**config.mk**
```make
export PLATFORM = asap7
export DESIGN_NAME = nand_and_tree_pipe_flat
export DESIGN_NICKNAME = d
export VERILOG_FILES = /design/src/rtl/nand_and_tree_pipe_if.sv /design/src/rtl/nand_and_tree_pipe.sv /design/src/flat_wrapper.sv
export SDC_FILE = /design/constraint.sdc
export NUM_CORES = 1
export LEC_CHECK = 0
export ABC_AREA = 1
export BUFFER_PORTS_ARGS = -buffer_cell BUFx4_ASAP7_75t_R
export CAP_MARGIN = 30
export CELL_PAD_IN_SITES_DETAIL_PLACEMENT = 0
export CELL_PAD_IN_SITES_GLOBAL_PLACEMENT = 1
export CORE_UTILIZATION = 40
export CORNER = WC
export DETAILED_ROUTE_END_ITERATION = 10
export PLACE_DENSITY_LB_ADDON = 0.1
export SLEW_MARGIN = 20
export SYNTH_ARGS = -nofsm -noshare
export SYNTH_HDL_FRONTEND = slang
export SYNTH_SLANG_ARGS = --single-unit
export TNS_END_PERCENT = 30
```
**constraint.sdc**
```tcl
# times in ps, capacitances in fF
create_clock -name clk -period 644 [get_ports clk]
set_clock_uncertainty 15 [all_clocks]
set_input_delay 128.8 -clock clk [delete_from_list [all_inputs] [get_ports clk]]
set_output_delay 128.8 -clock clk [all_outputs]
set_load 0.5 [all_outputs]
```
**src/rtl/nand_and_tree_pipe_if.sv**
```systemverilog
// Streaming bundle for nand_and_tree_pipe: input handshake, output handshake and
// self-check status.
interface nand_and_tree_pipe_if #(
    parameter int WIDTH = 8,
    parameter int CNT_W = 8
);
    logic             in_valid;
    logic             in_ready;
    logic [WIDTH-1:0] in_data;
    logic             in_inv;
    logic             out_valid;
    logic             out_ready;
    logic             s;
    logic             err;
    logic [CNT_W-1:0] err_count;

    modport master (
        output in_valid, in_data, in_inv, out_ready,
        input  in_ready, out_valid, s, err, err_count
    );

    modport slave (
        input  in_valid, in_data, in_inv, out_ready,
        output in_ready, out_valid, s, err, err_count
    );
endinterface

```
**src/rtl/nand_and_tree_pipe.sv**
```systemverilog
// Pipelined WIDTH-input AND/NAND reduction built from 2-input nand gates, one register per level.
// Define SELF_CHECK_EN to add a behavioural reference pipe with sticky err and saturating err_count.
module nand_and_tree_pipe #(
    parameter int WIDTH = 8,
    parameter int CNT_W = 8
) (
    input logic                   clk,
    input logic                   rst,
    nand_and_tree_pipe_if.slave   bus
);
    localparam int LEVELS = $clog2(WIDTH);

    function automatic int lvl_w(input int k);
        return (WIDTH + (1 << k) - 1) >> k;
    endfunction

    // Registered levels 1..LEVELS are packed back to back in one flat vector.
    function automatic int lvl_off(input int k);
        int o;
        o = 0;
        for (int j = 1; j < k; j++) o += lvl_w(j);
        return o;
    endfunction

    localparam int TOT = lvl_off(LEVELS + 1);

    logic [TOT-1:0]    tree_d;
    logic [TOT-1:0]    ld_mask;
    logic [TOT-1:0]    stage_q, stage_d;
    logic [LEVELS-1:0] valid_q, valid_d;
    logic [LEVELS-1:0] inv_q, inv_d;
    logic [LEVELS-1:0] nxt_valid, nxt_inv, ld;
    logic              stall;

    for (genvar k = 1; k <= LEVELS; k++) begin : g_lvl
        localparam int SW = lvl_w(k - 1);
        localparam int DW = lvl_w(k);
        wire [SW-1:0] src;
        if (k == 1) begin : g_src_in
            assign src = bus.in_data;
        end else begin : g_src_reg
            assign src = stage_q[lvl_off(k - 1) +: SW];
        end
        for (genvar i = 0; i < DW; i++) begin : g_node
            wire b;
            wire nab;
            wire and_o;
            if (2 * i + 1 < SW) begin : g_pair
                assign b = src[2*i+1];
            end else begin : g_pad
                assign b = 1'b1;
            end
            nand u_nand_a (nab, src[2*i], b);
            nand u_nand_b (and_o, nab, nab);
            assign tree_d[lvl_off(k) + i]  = and_o;
            assign ld_mask[lvl_off(k) + i] = ld[k-1];
        end
    end

    always_comb begin
        stall     = valid_q[LEVELS-1] && !bus.out_ready;
        nxt_valid = (valid_q << 1) | LEVELS'(bus.in_valid);
        nxt_inv   = (inv_q << 1) | LEVELS'(bus.in_inv);
        ld        = stall ? '0 : nxt_valid;
        valid_d   = stall ? valid_q : nxt_valid;
        inv_d     = (ld & nxt_inv) | (~ld & inv_q);
    end

    // A level only captures when a valid item arrives, so bubbles never pull X inward.
    always_comb begin
        stage_d = (ld_mask & tree_d) | (~ld_mask & stage_q);
    end

    always_ff @(posedge clk) begin
        if (rst) begin
            stage_q <= '0;
            valid_q <= '0;
            inv_q   <= '0;
        end else begin
            stage_q <= stage_d;
            valid_q <= valid_d;
            inv_q   <= inv_d;
        end
    end

    assign bus.in_ready  = !stall;
    assign bus.out_valid = valid_q[LEVELS-1];
    assign bus.s         = stage_q[TOT-1] ^ inv_q[LEVELS-1];

`ifdef SELF_CHECK_EN
    logic [LEVELS-1:0] ref_q, ref_d;
    logic              err_q, err_d;
    logic [CNT_W-1:0]  cnt_q, cnt_d;
    logic              ref_in;
    logic              mismatch;

    always_comb begin
        ref_in   = bus.in_inv ? ~&bus.in_data : &bus.in_data;
        ref_d    = (ld & ((ref_q << 1) | LEVELS'(ref_in))) | (~ld & ref_q);
        mismatch = valid_q[LEVELS-1] && bus.out_ready && (bus.s != ref_q[LEVELS-1]);
        err_d    = err_q | mismatch;
        cnt_d    = (mismatch && (cnt_q != '1)) ? cnt_q + CNT_W'(1) : cnt_q;
    end

    always_ff @(posedge clk) begin
        if (rst) begin
            ref_q <= '0;
            err_q <= 1'b0;
            cnt_q <= '0;
        end else begin
            ref_q <= ref_d;
            err_q <= err_d;
            cnt_q <= cnt_d;
        end
    end

    assign bus.err       = err_q;
    assign bus.err_count = cnt_q;
`else
    assign bus.err       = 1'b0;
    assign bus.err_count = '0;
`endif
endmodule
```
**src/flat_wrapper.sv**
```systemverilog
// flat-port wrapper written by rule: the top's interface ports become plain ports
module nand_and_tree_pipe_flat 
#(
    parameter int WIDTH = 8,
    parameter int CNT_W = 8
)
  (clk, rst, bus_in_valid, bus_in_data, bus_in_inv, bus_out_ready, bus_in_ready, bus_out_valid, bus_s, bus_err, bus_err_count);
  nand_and_tree_pipe_if #(.WIDTH(WIDTH), .CNT_W(CNT_W)) bus_i ();
  input logic clk;
  input logic rst;
  input wire logic [$bits(bus_i.in_valid)-1:0] bus_in_valid;
  input wire logic [$bits(bus_i.in_data)-1:0] bus_in_data;
  input wire logic [$bits(bus_i.in_inv)-1:0] bus_in_inv;
  input wire logic [$bits(bus_i.out_ready)-1:0] bus_out_ready;
  output wire logic [$bits(bus_i.in_ready)-1:0] bus_in_ready;
  output wire logic [$bits(bus_i.out_valid)-1:0] bus_out_valid;
  output wire logic [$bits(bus_i.s)-1:0] bus_s;
  output wire logic [$bits(bus_i.err)-1:0] bus_err;
  output wire logic [$bits(bus_i.err_count)-1:0] bus_err_count;
  assign bus_i.in_valid = bus_in_valid;
  assign bus_i.in_data = bus_in_data;
  assign bus_i.in_inv = bus_in_inv;
  assign bus_i.out_ready = bus_out_ready;
  assign bus_in_ready = bus_i.in_ready;
  assign bus_out_valid = bus_i.out_valid;
  assign bus_s = bus_i.s;
  assign bus_err = bus_i.err;
  assign bus_err_count = bus_i.err_count;
  nand_and_tree_pipe #(.WIDTH(WIDTH), .CNT_W(CNT_W)) u_core (.clk(clk), .rst(rst), .bus(bus_i));
endmodule
```
==> impl_metrics.py, run 1 <==
metrics = {
    "power": {
        "pwr_density_cell_nw_per_um2": 3279,
        "p_leak_nw": 133.8,
        "peakVddDrop_mv": 1.307,
    },
    "synth": {
        "synth_simple_gate_area_share_pct": 29.42,
        "synth_cell_types": 15,
        "yosysWarnings": 1,
        "synth_comb_area_leader": "simple AND/OR/NAND/NOR gates",
        "synth-compound-area-share_pct": 18.10,
        "synthXorXnorAreaFrac_pct": 1.556,
        "syn_area_per_cell_um2": 0.1289,
        "netlist_instances": 80,
        "syn_area_um2": 10.31,
        "synth-adder-area-share_pct": 0,
        "ys_seq_area_share_pct": 36.78,
        "synth_seq_cells": 13,
    },
    "timing": {
        "setup_viol": 0,
        "setup_tns_ps": 0,
        "worstMarginPinSlew_ps": 150.0,
        "rsz0062_at_grt": "no",
        "hold_viol_final": 0,
        "setup_slack_ps": 227.2,
        "post-route-min-period_ps": 416.8,
        "drv_slew": 0,
        "slew_headroom_pct": 53.11,
        "fin_crit_sh_pct": 64.73,
        "fmax_mhz": 2399,
    },
    "flow_run": {
        "maxCapViolations": 0,
    },
    "clock_tree": {
        "clock-sinks": 13,
        "cts_setup_buffers": 0,
        "clkTransAtPathRegs_ps": 36,
        "cts_tree": "done",
        "cts_buffers": 3,
        "insertion_delay_ps": 60,
        "clk_path_buf_depth": 2,
        "cts.repair.resized": 0,
        "h-tree-depth": 1,
        "clockRootBuffer": "BUFx2",
        "hold_buffers": 0,
    },
    "setup_path": {
        "worstPathRequired_ps": 500,
        "cp_max_fo": 7,
        "critical_path_class": "register to output pin",
        "worstRegToRegCells": 3,
        "crit_start": "u_core.valid_q[2]$_SDFFE_PP0N_",
        "startpoint_type": "register",
        "reg2reg_from": "u_core.valid_q[2]$_SDFFE_PP0N_",
        "arrival_ps": 273,
        "end_kind": "output pin",
    },
    "global_route": {
        "grt_max_degree": 12,
        "grt_usage_pct": 3.681,
        "grt.overflow.total": 0,
        "grt_pass1_wl_um": 226,
        "grt_pass1_vias": 616,
    },
    "finish": {
        "fillCellCount": 140,
        "drive_gt1_share_pct": 45.74,
        "areaGrowthSynthToFinish_pct": 20.37,
        "n_antenna_cell": 0,
        "fin_nets": 108,
        "fin_cells": 130,
    },
    "placed_design": {
        "dpl.cell_count": 126,
        "post-dp-hpwl_um": 107.6,
        "globalplace.congestion": 0.4655,
        "io_buffers": 15,
        "dp_slack_ps": 247.9,
    },
    "detailed_routing": {
        "drt_iter0_drc": 13,
        "ant_nets": 0,
        "wl_per_cell_um": 0.9769,
        "viasPerCell": 4.562,
        "dr.pass1.iters": 2,
        "wl_um": 127,
        "drcViolationCount": 0,
        "dr_total_vias": 593,
    },
    "run_status": {
        "status": "complete, no violations",
    },
    "floorplan": {
        "start_util_pct": 42.23,
        "rows": 18,
        "dieArea_um2": 50.07,
        "core_area_um2": 24.41,
        "die_w_um": 7.076,
        "ios": 25,
        "die_h_um": 7.076,
    },
    "min_path": {
        "min_path_cells": 1,
        "min_from": "u_core.valid_q[1]$_SDFFE_PP0N_",
        "min_path_type": "register to register",
    },
}
## cell usage after synthesis (all sizes together)
master / number / area share [%]
AOI21: 3 / 3.4
OR2: 1 / 0.85
OR3: 2 / 1.7
INV: 6 / 2.8
BUF: 13 / 11
NOR2: 13 / 15
DFFHQN: 13 / 37
OAI21: 13 / 15
TIELO: 1 / 0.42
XOR2: 1 / 1.6
AND2: 14 / 12
## sequential cells by signal, indices dropped and copies added (netlist names)
name and count:
u_core.valid_q 3, u_core.stage_q 7, u_core.inv_q 3
## area by class of cell
type	instances	area, um^2	share of cell area [%]
Multi-Input combinational cell	47	5.059	40.78
Sequential cell	13	3.791	30.55
Tap cell	36	1.050	8.461
Inverter	6	0.2916	2.350
Timing Repair Buffer	15	1.531	12.34
Tie cell	9	0.3937	3.173
Clock buffer	4	0.2916	2.350
## worst max-delay path, cell delays in order (launching register included)
cell,delay [ps]
DFFHQNx1,119
OR2x2,53
BUFx4,40
## path summary, 6_finish.rpt
path                                          to  slack (ps)
hold / removal    u_core.valid_q[2]$_SDFFE_PP0N_          68
setup / recovery                    bus_in_ready         227
hold reg to reg   u_core.valid_q[2]$_SDFFE_PP0N_          68
setup reg to reg    u_core.stage_q[3]$_SDFF_PP0_         335
## power by group
group          internal (W)  leakage (nW)  switching (W)
Sequential        0.0000202          35.6    0.000000808
Clock            0.00000490          3.77     0.00000592
Combinational    0.00000463          94.4     0.00000410
## per-layer routing
metal	share of wire (%)	vias up	GRT usage [%]	wire [um]
M7	0	-	0	0
M6	0	0	0	0
M5	7.1	0	3.242	9
M4	14	16	2.588	18
M3	40	28	6.016	51
M2	38	293	6.697	48
M1	-	256	-	-
## logic make-up (layout without fill, tap and decap cells)
group	count (synthesis)	count (layout)
buf+inv	19	25
other cells	1	9
simple gates	30	30
xor+xnor	1	1
flops	13	13
compound gates	16	16
## layout by cell type, fill, tap and decap left out, drive strengths merged
master and n:
AOI21 3, OR3 2, BUF 19, XOR2 1
DFFHQN 13, INV 6, OAI21 13, TIELO 9
NOR2 13, OR2 1, AND2 14
## through the flow
stage	util (%)	total power (W)	hold WS, ps	area, um^2
after floorplan	-	0.00002934	65.33	10.66
after global placement	49.64	0.00003059	70.07	12.12
after detailed placement	49.64	0.00003066	69.11	12.12
after CTS	50.84	0.00004116	68.98	12.41
after global routing	50.84	0.00004228	71.55	12.41
final	50.84	0.00004069	67.92	12.41
Note: power is estimated with default switching activity, not from simulation.
==> run 2: changes to the inputs <==
- CORE_UTILIZATION: 40 -> 38
- clock period: 644 -> 400 ps (I/O delays scaled with it)
==> impl_metrics.py, run 2 (same netlist as run 1, synthesis figures left out) <==
metrics = {
    "setup_path": {
        "reg2reg_from": "u_core.valid_q[2]$_SDFFE_PP0N_",
        "crit_start": "u_core.valid_q[2]$_SDFFE_PP0N_",
        "end_kind": "output pin",
        "reg2reg_to": "u_core.stage_q[3]$_SDFF_PP0_",
        "worstRegToRegCells": 3,
        "critical_path_class": "register to output pin",
        "r2r_slack_ps": 95,
        "startpoint_type": "register",
        "cp_max_fo": 7,
        "arrival_ps": 273,
        "cp-endpoint": "bus_in_ready",
        "worstPathRequired_ps": 305,
    },
    "floorplan": {
        "die_h_um": 7.208,
        "ios": 25,
        "rows": 18,
        "core_area_um2": 24.93,
        "die_w_um": 7.208,
        "start_util_pct": 41.34,
        "dieArea_um2": 51.96,
    },
    "timing": {
        "worst_hold_slack_ps": 28.29,
        "fin_crit_sh_pct": 91.99,
        "fmax_mhz": 2718,
        "setup_tns_ps": 0,
        "drv_slew": 0,
        "setup_viol": 0,
        "hold_viol_final": 0,
        "slew_headroom_pct": 54.90,
        "post-route-min-period_ps": 368.0,
        "worstMarginPinSlew_ps": 144.3,
        "rsz0062_at_grt": "no",
    },
    "detailed_routing": {
        "dr.pass1.iters": 2,
        "top_layer_used": "M5",
        "wl_per_cell_um": 0.9846,
        "wl_um": 128,
        "route.m3.wl_um": 48,
        "wl_m4_um": 21,
        "dr_total_vias": 584,
        "drcViolationCount": 0,
        "wl_m2_um": 49,
        "ant_nets": 0,
        "viasPerCell": 4.492,
        "drt_iter0_drc": 40,
    },
    "power": {
        "p_leak_nw": 133.8,
        "clkPwrFrac_pct": 26.6,
        "p_seq_share_pct": 51.7,
        "peakVddDrop_mv": 2.365,
        "p_comb_share_pct": 21.6,
        "power.share.switching_pct": 26.64,
        "internal_power_w": 0.00004786,
        "switchingPower_w": 0.00001743,
        "pwr_density_cell_nw_per_um2": 5273,
    },
    "flow_run": {
        "maxCapViolations": 0,
    },
    "global_route": {
        "grt_pass1_vias": 610,
        "grt_pass1_wl_um": 229,
        "grt_usage_pct": 3.537,
        "grt.overflow.total": 0,
        "grt_max_degree": 12,
    },
    "clock_tree": {
        "h-tree-depth": 1,
        "hold_buffers": 0,
        "clkTransAtPathRegs_ps": 35,
        "clockRootBuffer": "BUFx2",
        "cts_buffers": 3,
        "cts_setup_buffers": 0,
        "clock-sinks": 13,
        "cts.repair.resized": 0,
        "cts_tree": "done",
        "clk_path_buf_depth": 2,
        "insertion_delay_ps": 60,
    },
    "finish": {
        "largestRegisters": "u_core.stage_q (7), u_core.inv_q (3), u_core.valid_q (3)",
        "fin_nets": 108,
        "n_antenna_cell": 0,
        "fillCellCount": 159,
        "mostFrequentLayoutCell": "BUFx4",
        "largest_register_ffs": 7,
        "drive_gt1_share_pct": 45.74,
        "fin_cells": 130,
        "final_cell_mix": "BUFx4, AND2x2, OAI21x1, DFFHQNx1, TIELOx1",
        "top_register": "u_core.stage_q",
        "areaGrowthSynthToFinish_pct": 20.37,
    },
    "run_status": {
        "status": "complete, no violations",
    },
    "placed_design": {
        "globalplace.congestion": 0.4786,
        "dpl.cell_count": 126,
        "post-dp-hpwl_um": 111.7,
        "io_buffers": 15,
    },
    "min_path": {
        "min_path_type": "input pin to register",
    },
}
==> run 2: per-layer routing <==
metal	GRT usage, %	vias up
M4	3.361	12
M5	2.345	0
M7	0	-
M1	-	256
M2	6.858	285
M6	0	0
M3	5.372	31
==> run 2: worst max-delay path: stages (launching register included) <==
cell,delay [ps]
DFFHQNx1,119
OR2x2,53
BUFx4,40
==> run 2: worst min-delay path by stage <==
| stage | slack, ps | cells past startpoint | startpoint | to |
|---|---|---|---|---|
| 5_1_grt | 23 | 2 | rst | u_core.valid_q[2]$_SDFFE_PP0N_ |
| 3_5_place_dp | 69 | 1 | u_core.valid_q[1]$_SDFFE_PP0N_ | u_core.valid_q[2]$_SDFFE_PP0N_ |
| 4_1_cts | 26 | 2 | rst | u_core.valid_q[2]$_SDFFE_PP0N_ |
| 6_report | 28 | 2 | rst | u_core.valid_q[2]$_SDFFE_PP0N_ |
| 2_1_floorplan | 65 | 1 | u_core.valid_q[1]$_SDFFE_PP0N_ | u_core.valid_q[2]$_SDFFE_PP0N_ |
| 3_3_place_gp | 70 | 1 | u_core.valid_q[1]$_SDFFE_PP0N_ | u_core.valid_q[2]$_SDFFE_PP0N_ |
==> run 2: power by group through the flow <==
stage | sequential [W] | clock (W) | combinational (W)
detailed placement | 0.0000350 | 0 | 0.0000142
CTS | 0.0000339 | 0.0000179 | 0.0000142
global route | 0.0000340 | 0.0000190 | 0.0000149
floorplan | 0.0000347 | 0 | 0.0000124
global placement | 0.0000350 | 0 | 0.0000141
finish | 0.0000339 | 0.0000174 | 0.0000142
==> run 2: final cells by class <==
cell class                 count  area, um^2  share of cell area (%)
multi-input combinational     47       5.059                   40.78
sequential                    13       3.791                   30.55
timing repair buffer          15       1.531                   12.34
tap                           36       1.050                   8.461
tie                            9      0.3937                   3.173
clock buffer                   4      0.2916                   2.350
inverter                       6      0.2916                   2.350
==> run 2: per-stage QoR <==
step | instance area (um^2) | setup slack, ps | total power [W] | util (%)
final | 12.41 | 32.03 | 0.00006542 | 49.77
after global routing | 12.41 | 20.57 | 0.00006788 | 49.77
after CTS | 12.41 | 28.96 | 0.00006602 | 49.77
after detailed placement | 12.12 | 93.30 | 0.00004927 | 48.60
after global placement | 12.12 | 96.82 | 0.00004918 | 48.60
after floorplan | 10.66 | 133.4 | 0.00004716 | -
==> run 3: changes to the inputs <==
--- a/config.mk
+++ b/config.mk
@@ -14,5 +14,5 @@
 export CORNER = WC
 export DETAILED_ROUTE_END_ITERATION = 10
-export PLACE_DENSITY_LB_ADDON = 0.1
+export PLACE_DENSITY = 0.81
 export SLEW_MARGIN = 20
 export SYNTH_ARGS = -nofsm -noshare
==> constraint.sdc (replaced) <==
# times in ps, capacitances in fF
create_clock -name clk -period 400 [get_ports clk]
set_clock_uncertainty 15 [all_clocks]
set_input_delay 40 -clock clk [delete_from_list [all_inputs] [get_ports clk]]
set_output_delay 40 -clock clk [all_outputs]
set_load 0.5 [all_outputs]
==> impl_metrics.py, run 3 (same netlist as run 1, synthesis figures left out) <==
metrics = {
    "global_route": {
        "grt_usage_pct": 3.422,
        "grt_pass1_wl_um": 230,
        "grt_pass1_vias": 613,
        "grt.overflow.total": 0,
        "grt_max_degree": 12,
    },
    "clock_tree": {
        "cts.repair.resized": 0,
        "clk_path_buf_depth": 2,
        "insertion_delay_ps": 59,
        "clockRootBuffer": "BUFx2",
        "cts_tree": "done",
        "cts_buffers": 3,
        "cts_setup_buffers": 0,
        "clkTransAtPathRegs_ps": 35,
        "h-tree-depth": 1,
        "clock-sinks": 13,
    },
    "floorplan": {
        "die_h_um": 7.208,
        "rows": 18,
        "start_util_pct": 41.34,
        "ios": 25,
        "core_area_um2": 24.93,
        "die_w_um": 7.208,
        "dieArea_um2": 51.96,
    },
    "detailed_routing": {
        "wl_m4_um": 17,
        "dr_total_vias": 572,
        "route.m3.wl_um": 51,
        "top_layer_used": "M5",
        "wl_per_cell_um": 0.9466,
        "drcViolationCount": 0,
        "wl_m2_um": 48,
        "viasPerCell": 4.366,
        "ant_nets": 0,
        "wl_um": 124,
        "drt_iter0_drc": 2,
        "dr.pass1.iters": 2,
    },
    "setup_path": {
        "arrival_ps": 273,
        "crit_chain": "OR2x2 > BUFx4",
        "r2r_slack_ps": 93,
        "crit_family": "flip-flops",
        "startpoint_type": "register",
        "end_kind": "output pin",
        "critical_path_class": "register to output pin",
        "cp_num_buf_inv": 1,
        "worstPathRequired_ps": 345,
        "critPathSlowestCell": "DFFHQNx1",
        "critPathMaxStageDelay_ps": 120,
        "cp_max_fo": 7,
    },
    "timing": {
        "fmax_mhz": 3052,
        "worstMarginPinSlew_ps": 144.0,
        "slew_headroom_pct": 55.00,
        "setup_viol": 0,
        "fin_crit_sh_pct": 81.92,
        "setup_tns_ps": 0,
        "post-route-min-period_ps": 327.7,
        "setup_slack_ps": 72.31,
        "rsz0062_at_grt": "no",
        "drv_slew": 0,
        "hold_viol_final": 0,
    },
    "power": {
        "pwr_density_cell_nw_per_um2": 5224,
        "p_leak_nw": 134.8,
        "peakVddDrop_mv": 2.022,
        "power_w": 0.00006520,
    },
    "finish": {
        "fin_nets": 109,
        "regArea_um2": 3.791,
        "areaGrowthSynthToFinish_pct": 21.08,
        "top_register": "u_core.stage_q",
        "final_cell_mix": "BUFx4, AND2x2, OAI21x1, DFFHQNx1, TIELOx1",
        "multi_input_area_um2": 5.059,
        "fillCellCount": 148,
        "largest_register_ffs": 7,
        "drive_gt1_share_pct": 46.32,
        "mostFrequentLayoutCell": "BUFx4",
        "utilization_pct": 50.06,
        "largestRegisters": "u_core.stage_q (7), u_core.inv_q (3), u_core.valid_q (3)",
        "n_antenna_cell": 0,
    },
    "min_path": {
        "min_path_type": "input pin to register",
    },
    "placed_design": {
        "post-dp-hpwl_um": 107.1,
        "io_buffers": 15,
        "globalplace.congestion": 0.4675,
        "dp_slack_ps": 93.23,
    },
    "run_status": {
        "status": "complete, no violations",
    },
    "flow_run": {
        "maxCapViolations": 0,
    },
}
==> run 3: cell types whose count changed in the layout (fill, tap and decap cells not counted) <==
cell	delta
BUFx2	+1
==> run 3: timing repair <==
item                                    in CTS  in global routing
hold buffers                                 1                  0
hold endpoints to repair                     3                  0
endpoints found under the setup margin       0                  0
==> run 3: tightest hold or removal path: stages <==
cell     delay, ps
BUFx4           34
OAI21x1         21
NOR2x2          13
==> run 3: path summary, 6_finish.rpt <==
check	from	to	cells after the start
setup reg to reg	u_core.valid_q[2]$_SDFFE_PP0N_	u_core.stage_q[2]$_SDFF_PP0_	3
hold reg to reg	u_core.valid_q[1]$_SDFFE_PP0N_	u_core.valid_q[2]$_SDFFE_PP0N_	1
setup / recovery	u_core.valid_q[2]$_SDFFE_PP0N_	bus_in_ready	2
hold / removal	bus_in_inv	u_core.inv_q[0]$_SDFF_PP0_	3
==> run 3: area by class of cell <==
| cell class | instances | area share, % |
|---|---|---|
| multi-input cells | 47 | 40.54 |
| flip-flops and latches | 13 | 30.37 |
| repair buffers | 16 | 12.85 |
| well taps | 36 | 8.411 |
| tie cells | 9 | 3.154 |
| clock buffers | 4 | 2.336 |
| inverters | 6 | 2.336 |
==> run 3: report_power, final <==
part	switching, W	total (W)	internal (W)
clock	0.00000922	0.0000171	0.00000788
sequential	0.00000129	0.0000339	0.0000325
combinational	0.00000660	0.0000142	0.00000754
total	0.0000171	0.0000652	0.0000480
==> run 3: per-layer routing <==
| metal | GRT usage [%] | vias to the layer above |
|---|---|---|
| M2 | 6.990 | 272 |
| M4 | 3.115 | 13 |
| M3 | 5.684 | 29 |
| M7 | 0 | - |
| M1 | - | 258 |
| M5 | 1.340 | 0 |
| M6 | 0 | 0 |
==> run 3: per-stage QoR <==
| step | hold WS, ps | cells | area [um^2] |
|---|---|---|---|
| 2_1_floorplan | 38.65 | 88 | 10.66 |
| 3_3_place_gp | 58.02 | 126 | 12.12 |
| 3_5_place_dp | 58.38 | 126 | 12.12 |
| 4_1_cts | 7.101 | 131 | 12.48 |
| 5_1_grt | 4.844 | 131 | 12.48 |
| 6_report | 8.566 | 131 | 12.48 |
